## config.mk

```make
export PLATFORM = ihp-sg13g2
export DESIGN_NAME = serial_add_arbiter
export DESIGN_NICKNAME = d
export VERILOG_FILES = /design/src/rtl/serial_add_arbiter.sv
export SDC_FILE = /design/constraint.sdc
export NUM_CORES = 1
export LEC_CHECK = 0
export BUFFER_PORTS_ARGS = -buffer_cell sg13g2_buf_2
export CORE_ASPECT_RATIO = 0.8
export CORE_MARGIN = 22
export CORE_UTILIZATION = 37
export DETAILED_ROUTE_END_ITERATION = 12
export PLACE_DENSITY_LB_ADDON = 0.1
export SETUP_SLACK_MARGIN = 0.15
export SYNTH_ARGS = -nofsm -noshare
export SYNTH_HDL_FRONTEND = slang
export SYNTH_SLANG_ARGS = --single-unit
```

## constraint.sdc

```tcl
create_clock -name clk -period 1.6 [get_ports clk]
set_clock_uncertainty 0.05 [all_clocks]
set_input_delay 0.32 -clock clk [delete_from_list [all_inputs] [get_ports clk]]
set_output_delay 0.32 -clock clk [all_outputs]
set_load 0.01 [all_outputs]
```

## src/rtl/serial_add_arbiter.sv

```systemverilog
// Round-robin front end that time-shares one serial_adder among NREQ clients:
// latches the winner's operands, kicks the adder, waits out its latency, returns the sum.
//
// state   | meaning
// S_IDLE  | waiting for any req; picks the next winner from ptr
// S_START | one-cycle adder_start pulse, latency counter cleared
// S_RUN   | counting out the adder latency
// S_DONE  | done pulse for the granted requester, pointer advanced
module serial_add_arbiter #(
    parameter int WIDTH = 8,
    parameter int NREQ  = 4,
    parameter int LAT   = WIDTH + 2
) (
    input  logic                    clk,
    input  logic                    rst,
    input  logic [NREQ-1:0]         req,
    input  logic [NREQ*WIDTH-1:0]   a_in,
    input  logic [NREQ*WIDTH-1:0]   b_in,
    output logic [NREQ-1:0]         gnt,
    output logic [NREQ-1:0]         done,
    output logic [WIDTH:0]          result,
    output logic                    busy,
    output logic                    adder_start,
    output logic [WIDTH-1:0]        adder_a,
    output logic [WIDTH-1:0]        adder_b,
    input  logic [WIDTH:0]          adder_sum
);

    localparam int IDXW = (NREQ > 1) ? $clog2(NREQ) : 1;
    localparam int CNTW = (LAT > 1) ? $clog2(LAT) : 1;
    localparam logic [CNTW-1:0] CNT_LAST = CNTW'(LAT - 1);
    localparam logic [NREQ-1:0] ONE_HOT0 = NREQ'(1);

    typedef enum logic [1:0] {
        S_IDLE,
        S_START,
        S_RUN,
        S_DONE
    } state_t;

    state_t          state;
    logic [IDXW-1:0] ptr;
    logic [IDXW-1:0] idx;
    logic [CNTW-1:0] cnt;

    logic [IDXW-1:0] pick_idx;
    logic            pick_vld;

    // Modular add that also works when NREQ is not a power of two.
    function automatic logic [IDXW-1:0] wrap_idx(input logic [IDXW-1:0] base, input int off);
        int s;
        s = int'(base) + off;
        if (s >= NREQ) begin
            s = s - NREQ;
        end
        return IDXW'(s);
    endfunction

    always_comb begin
        pick_idx = '0;
        pick_vld = 1'b0;
        for (int k = 0; k < NREQ; k++) begin
            if (!pick_vld && req[wrap_idx(ptr, k)]) begin
                pick_idx = wrap_idx(ptr, k);
                pick_vld = 1'b1;
            end
        end
    end

    always_ff @(posedge clk) begin
        if (rst) begin
            state       <= S_IDLE;
            ptr         <= '0;
            idx         <= '0;
            cnt         <= '0;
            gnt         <= '0;
            done        <= '0;
            busy        <= 1'b0;
            adder_start <= 1'b0;
            adder_a     <= '0;
            adder_b     <= '0;
            result      <= '0;
        end else begin
            case (state)
                S_IDLE: begin
                    if (pick_vld) begin
                        idx         <= pick_idx;
                        adder_a     <= a_in[int'(pick_idx)*WIDTH +: WIDTH];
                        adder_b     <= b_in[int'(pick_idx)*WIDTH +: WIDTH];
                        gnt         <= ONE_HOT0 << pick_idx;
                        adder_start <= 1'b1;
                        busy        <= 1'b1;
                        state       <= S_START;
                    end
                end
                S_START: begin
                    adder_start <= 1'b0;
                    cnt         <= '0;
                    state       <= S_RUN;
                end
                S_RUN: begin
                    if (cnt == CNT_LAST) begin
                        result <= adder_sum;
                        done   <= gnt;
                        state  <= S_DONE;
                    end else begin
                        cnt <= cnt + 1'b1;
                    end
                end
                S_DONE: begin
                    done  <= '0;
                    gnt   <= '0;
                    busy  <= 1'b0;
                    ptr   <= wrap_idx(idx, 1);
                    state <= S_IDLE;
                end
                default: begin
                    state <= S_IDLE;
                end
            endcase
        end
    end

endmodule

```

# --- After elaboration in Yosys (flattened, before gate mapping) ---
# Index checks and enable logic that the tools add are counted.
# W data, S select, Z words.
word_totals:
  regBits: 45
  latchBits: 0
  mem_bits_rw: 0
  mem_bits_ro: 0
  in_bits: 79
  n_memories: 0
op_classes:
  add_sub_neg: 10
  multipliers: 0
  div_mod_pow: 0
  n_lt_le_gt_ge: 9
  eq_ne: 7
  shifts: 3
  mux: 33
  bitwise_logic: 0
  reduce_logical: 18
op_table:
  columns: ["operator", "n"]
  rows:
  - ["$shiftx A32 B6 Y8", 2]
  - ["$pmux W4 S2", 3]
  - ["$mux W2", 11]
  - ["$reduce_and A2 Y1", 7]
  - ["$ge A3 B3 Y1 const B", 4]
  - ["$lt A2 B3 Y1 const B", 4]
  - ["$mux W4", 3]
  - ["$sub A2 B1 Y2 const B", 5]
  - ["$mux W1", 9]
  - ["$bmux W1 S2", 4]
  - ["$pmux W2 S4", 1]
  - ["$reduce_bool A2 Y1", 4]
  - ["$add A2 B1 Y3 const B", 2]
  - ["$add A2 B2 Y3 const B", 2]
  - ["$ne A2 B2 Y1 const B", 3]
  - ["$add A4 B1 Y4 const B", 1]
  - ["$eq A2 B2 Y1 const B", 2]
  - ["$eq A4 B4 Y1 const B", 1]
  - ["$pmux W1 S2", 2]
  - ["$shl A1 B2 Y4 const A", 1]
  - ["$ge A2 B3 Y1 const B", 1]
  - ["$logic_and A1 B1 Y1", 3]
  - ["$logic_not A1 Y1", 3]
  - ["$eq A2 B1 Y1 const B", 1]
  - ["$logic_not A2 Y1", 1]

# --- Logic depth before layout (Yosys ltp) ---
logic_depth:
  word_depth: 17
  ltp_mapped: 8

# --- Worst setup path before layout ---
# Ideal clock, no wire load.
synth_timing:
  path_kind: "in2reg"
  start: "in req[2]"
  end: "reg adder_b[7]"
  setup_time_ns: 0.117
  t_arrival_ns: 1.188
  slack_ns: 0.245
  cell_stages: 8
  cell_sequence: "buf_2 > nor4_1 > nand2b_1 > buf_4 > buf_2 > a21oi_1 > a21oi_1 > a21o_1"
synth_via:
  elab_chain_cells: 13
  elab_cells_between_ends: 24
  cone_classes: "shift: 1; mux: 16; reduce/logical: 7"
synth_lines:
  columns: ["item", "line_no", "rtl"]
  rows:
  - ["from (decl)", "16", "input logic [NREQ-1:0] req,"]
  - ["$bmux W1 S2", "63", "if (!pick_vld && req[wrap_idx(ptr, k)]) begin"]
  - ["$mux W1 (not written as such)", "63", null]
  - ["$mux W1", "63", null]
  - ["$logic_not A1 Y1", "63", null]
  - ["$logic_and A1 B1 Y1", "63", null]
  - ["$mux W1", "63", null]
  - ["$logic_not A1 Y1", "63", null]
  - ["$logic_and A1 B1 Y1", "63", null]
  - ["$mux W1", "63", null]
  - ["$logic_not A1 Y1", "63", null]
  - ["$logic_and A1 B1 Y1", "63", null]
  - ["$mux W2 / $mux W1 (equally long branches)", "63", null]
  - ["$shiftx A32 B6 Y8 / $reduce_and A2 Y1 (equally long branches)", null, null]
  - ["to (signal assigned)", "89", "adder_b <= b_in[int'(pick_idx)*WIDTH +: WIDTH];"]
  - ["to (decl)", "25", "output logic [WIDTH-1:0] adder_b,"]
# Several ways; a longest one is shown, not always the timed one. The select of a mux whose other input is x is not followed.
# A chain may end at the register's enable or synchronous reset.

# --- Worst setup path after layout ---
layout_timing:
  start: "reg ptr[1]"
  end: "reg adder_b[0]"
layout_via:
  elab_chain_cells: 15
  elab_cells_between_ends: 39
  cone_classes: "add/sub: 7; order compare: 4; shift: 1; mux: 20; reduce/logical: 7"
layout_lines:
  columns: ["item", "line_no", "rtl"]
  rows:
  - ["from (decl)", "42", "logic [IDXW-1:0] ptr;"]
  - ["from (signal assigned)", "114", "ptr <= wrap_idx(idx, 1);"]
  - ["branches (longest 15 deep; another with $add A2 B1 Y3)", null, null]
# Parallel ways; which one is timed is not known. The select of a mux whose other input is x is not followed.

==> flow_metrics.py <==
metrics = {
    "sta": {
        "relSlewSlack_pct": 90.2,
        "tightest_slew_ps": 245,
        "fin_crit_sh_pct": 82.2,
        "rsz0062_at_grt": "no",
        "drv_fanout": 0,
        "timing.final.hold_violations": 0,
        "min_period_ps": 1320,
        "setup_viol": 0,
        "whs_ps": 206,
        "fmax_ghz": 0.760,
        "tns_ps": 0,
        "drv_slew": 0,
    },
    "job": {
        "maxCapViolCount": 0,
    },
    "yosys": {
        "yosysSeqAreaShare_pct": 43.0,
        "synth_simple_gate_area_share_pct": 19.4,
        "syn_inst": 362,
        "synth_compound_area_share_pct": 27.1,
        "synth_comb_area_leader": "compound AO/OA/AOI/OAI gates",
        "ys_warn_count": 1,
        "ys_ff_latch": 45,
        "ys.flop_type": "dfrbpq_1",
        "ys_types": 26,
        "postSynthAreaPerCell_um2": 14.2,
        "synth_area_mm2": 0.00512,
        "synth-xor-area-share_pct": 0.283,
        "synth.area.mux_share_pct": 3.19,
    },
    "placement": {
        "gp_congestion": 0.581,
        "detailed_place_hpwl_um": 10900,
        "io_buffer_count": 113,
    },
    "layout": {
        "final_common_cell": "buf_2",
        "area_delta_synth_final_pct": 29.4,
        "drive_above_1_share_pct": 23.2,
        "layout_common_cells": "117 x buf_2, 56 x a21oi_1, 50 x nand2_1",
        "fin_nets": 621,
        "n_fill_cell": 869,
        "n_antenna_cell": 0,
    },
    "pwr": {
        "power.total_uw": 2680,
        "comb_power_share_pct": 19.1,
        "power_switching_uw": 588,
        "p_per_area_mw_per_mm2": 404,
        "total_leakage_power_uw": 0.438,
        "sw_frac_of_total_pct": 22.0,
        "internal_power_uw": 2090,
        "pwr-share-seq_pct": 62.9,
        "clkPwrFrac_pct": 18.0,
        "peakVddDrop_v": 0.00812,
    },
    "clocking": {
        "htreeDepth": 3,
        "cts_buffers": 9,
        "worstSkewPairLatency_ps": 230,
        "cts_hold_buf": 0,
        "cts.sinks": 45,
        "cts_tree": "done",
        "cts.reportedPaths.clkPinSlew_ps": 50,
        "cts_max_path_buffers": 2,
        "cts_setup_buffers": 0,
        "root_buffer": "buf_4",
        "cts.repair.resized": 0,
    },
    "detailed_routing": {
        "routed.top_layer": "Metal4",
        "drt_wl_total_um": 13300,
        "metal3_length_um": 6490,
        "wire_per_inst_um": 24.5,
        "ant_nets": 0,
        "routed_via_density": 5.42,
        "first_pass_iters": 4,
        "routedLengthmetal2_um": 6670,
        "drt-initial-drc-count": 133,
        "vias": 2941,
        "drc_errors": 0,
        "metal4WireLength_um": 163,
    },
    "worst_hold_path": {
        "hold_start": "adder_sum[3]",
        "min_path_cells": 3,
        "hold_path.class": "input pin to flop",
        "holdPathEnd": "result[3]",
    },
    "setup_path": {
        "r2r_start": "ptr[1]",
        "cp-startpoint": "ptr[1]",
        "required_ps": 1670,
        "crit_fanout": 8,
        "rrSetupSlack_ps": 280,
        "start_kind": "flop",
        "end_kind": "flop",
        "reg2reg_depth": 7,
        "worstReg2RegEnd": "adder_b[0]",
        "critPathKind": "flop to flop",
        "arrival_ps": 1390,
    },
    "die": {
        "rows": 27,
        "dieArea_mm2": 0.0262,
        "fp.dieW_um": 176,
        "tap_cells": 0,
        "core_mm2": 0.0134,
        "dieHeight_um": 149,
        "ios": 114,
        "start_util_pct": 38.3,
    },
    "global_route": {
        "gr-total-overflow": 0,
        "antenna_found_initial": 0,
        "grt_max_degree": 9,
        "grt_pass1_wl_um": 19700,
        "first_global_vias": 3087,
        "grt.total_usage_pct": 6.80,
    },
    "status": {
        "status": "finished, final reports clean",
    },
}
-- power groups by stage --
stage / clock network, µW / registers (µW) / logic, µW
3_5_place_dp: 0 / 1700 / 516
4_1_cts: 502 / 1680 / 518
5_1_grt: 546 / 1690 / 573
6_report: 481 / 1680 / 512
3_3_place_gp: 0 / 1700 / 511
2_1_floorplan: 0 / 1710 / 299
-- Yosys cell counts, types with 2 or more instances --
library cell,number,area share [%]
nand3_1,2,0.35
nand4_1,3,0.64
and2_1,13,2.3
nand2b_1,4,0.71
dfrbpq_1,45,43
buf_4,2,0.57
buf_1,15,2.1
nor2b_1,15,2.7
inv_1,17,1.8
nor2_1,29,4.1
a221oi_1,3,0.85
or2_1,5,0.89
buf_2,6,1.1
a21oi_1,56,9.9
mux2_1,9,3.2
o21ai_1,45,8.0
nand2_1,50,7.1
a22oi_1,16,3.4
a21o_1,20,5.0
-- flip-flops by register name (all words and copies together) (netlist names) --
name,cells
cnt,4
done,4
adder_a,8
busy,1
result,9
gnt,4
state,2
idx,2
adder_b,8
adder_start,1
ptr,2
-- stage by stage --
step                      utilization (%)  worst slack, ps  instances  cell area, µm²
after floorplan                         -              245        406            5440
after global placement               48.5              176        531            6480
after detailed placement             48.5              122        531            6480
after CTS                            49.6              277        543            6630
after global routing                 49.6              190        543            6630
final                                49.6              284        543            6630
-- cell type report --
class | count | area, µm² | area share [%]
Multi-Input combinational cell | 274 | 2560 | 38.6
Sequential cell | 45 | 2200 | 33.3
Timing Repair Buffer | 150 | 1300 | 19.6
Tie cell | 45 | 327 | 4.93
Clock buffer | 9 | 131 | 1.97
Inverter | 17 | 92.5 | 1.40
Clock inverter | 3 | 16.3 | 0.246
-- how the worst max path moves through the flow --
stage,to,slack (ps),cells after the start
finish,adder_b[0],280,7
detailed placement,adder_b[6],120,7
floorplan,adder_b[7],250,8
global placement,adder_a[0],180,8
CTS,adder_b[0],280,7
global route,done[1],190,6
-- metal layers --
metal   global-route usage [%]  up-vias
Metal1                       -     1598
Metal2                    16.1     1301
Metal3                    11.6       42
Metal4                       0        0
Metal5                       0        -
-- worst max-delay path: stages, from the launching register on --
cell and delay (ps):
dfrbpq_1 240, buf_1 120, and2_1 80, o21ai_1 100, nand3_1 160, buf_2 190, mux2_1 170, a21o_1 100
-- kinds of logic after synthesis --
| family | count (synthesis) |
|---|---|
| buf+inv | 42 |
| flops | 45 |
| mux | 9 |
| other cells | 1 |
| simple gates | 124 |
| xor+xnor | 1 |
| compound gates | 140 |
(Power assumes the default switching activity.)
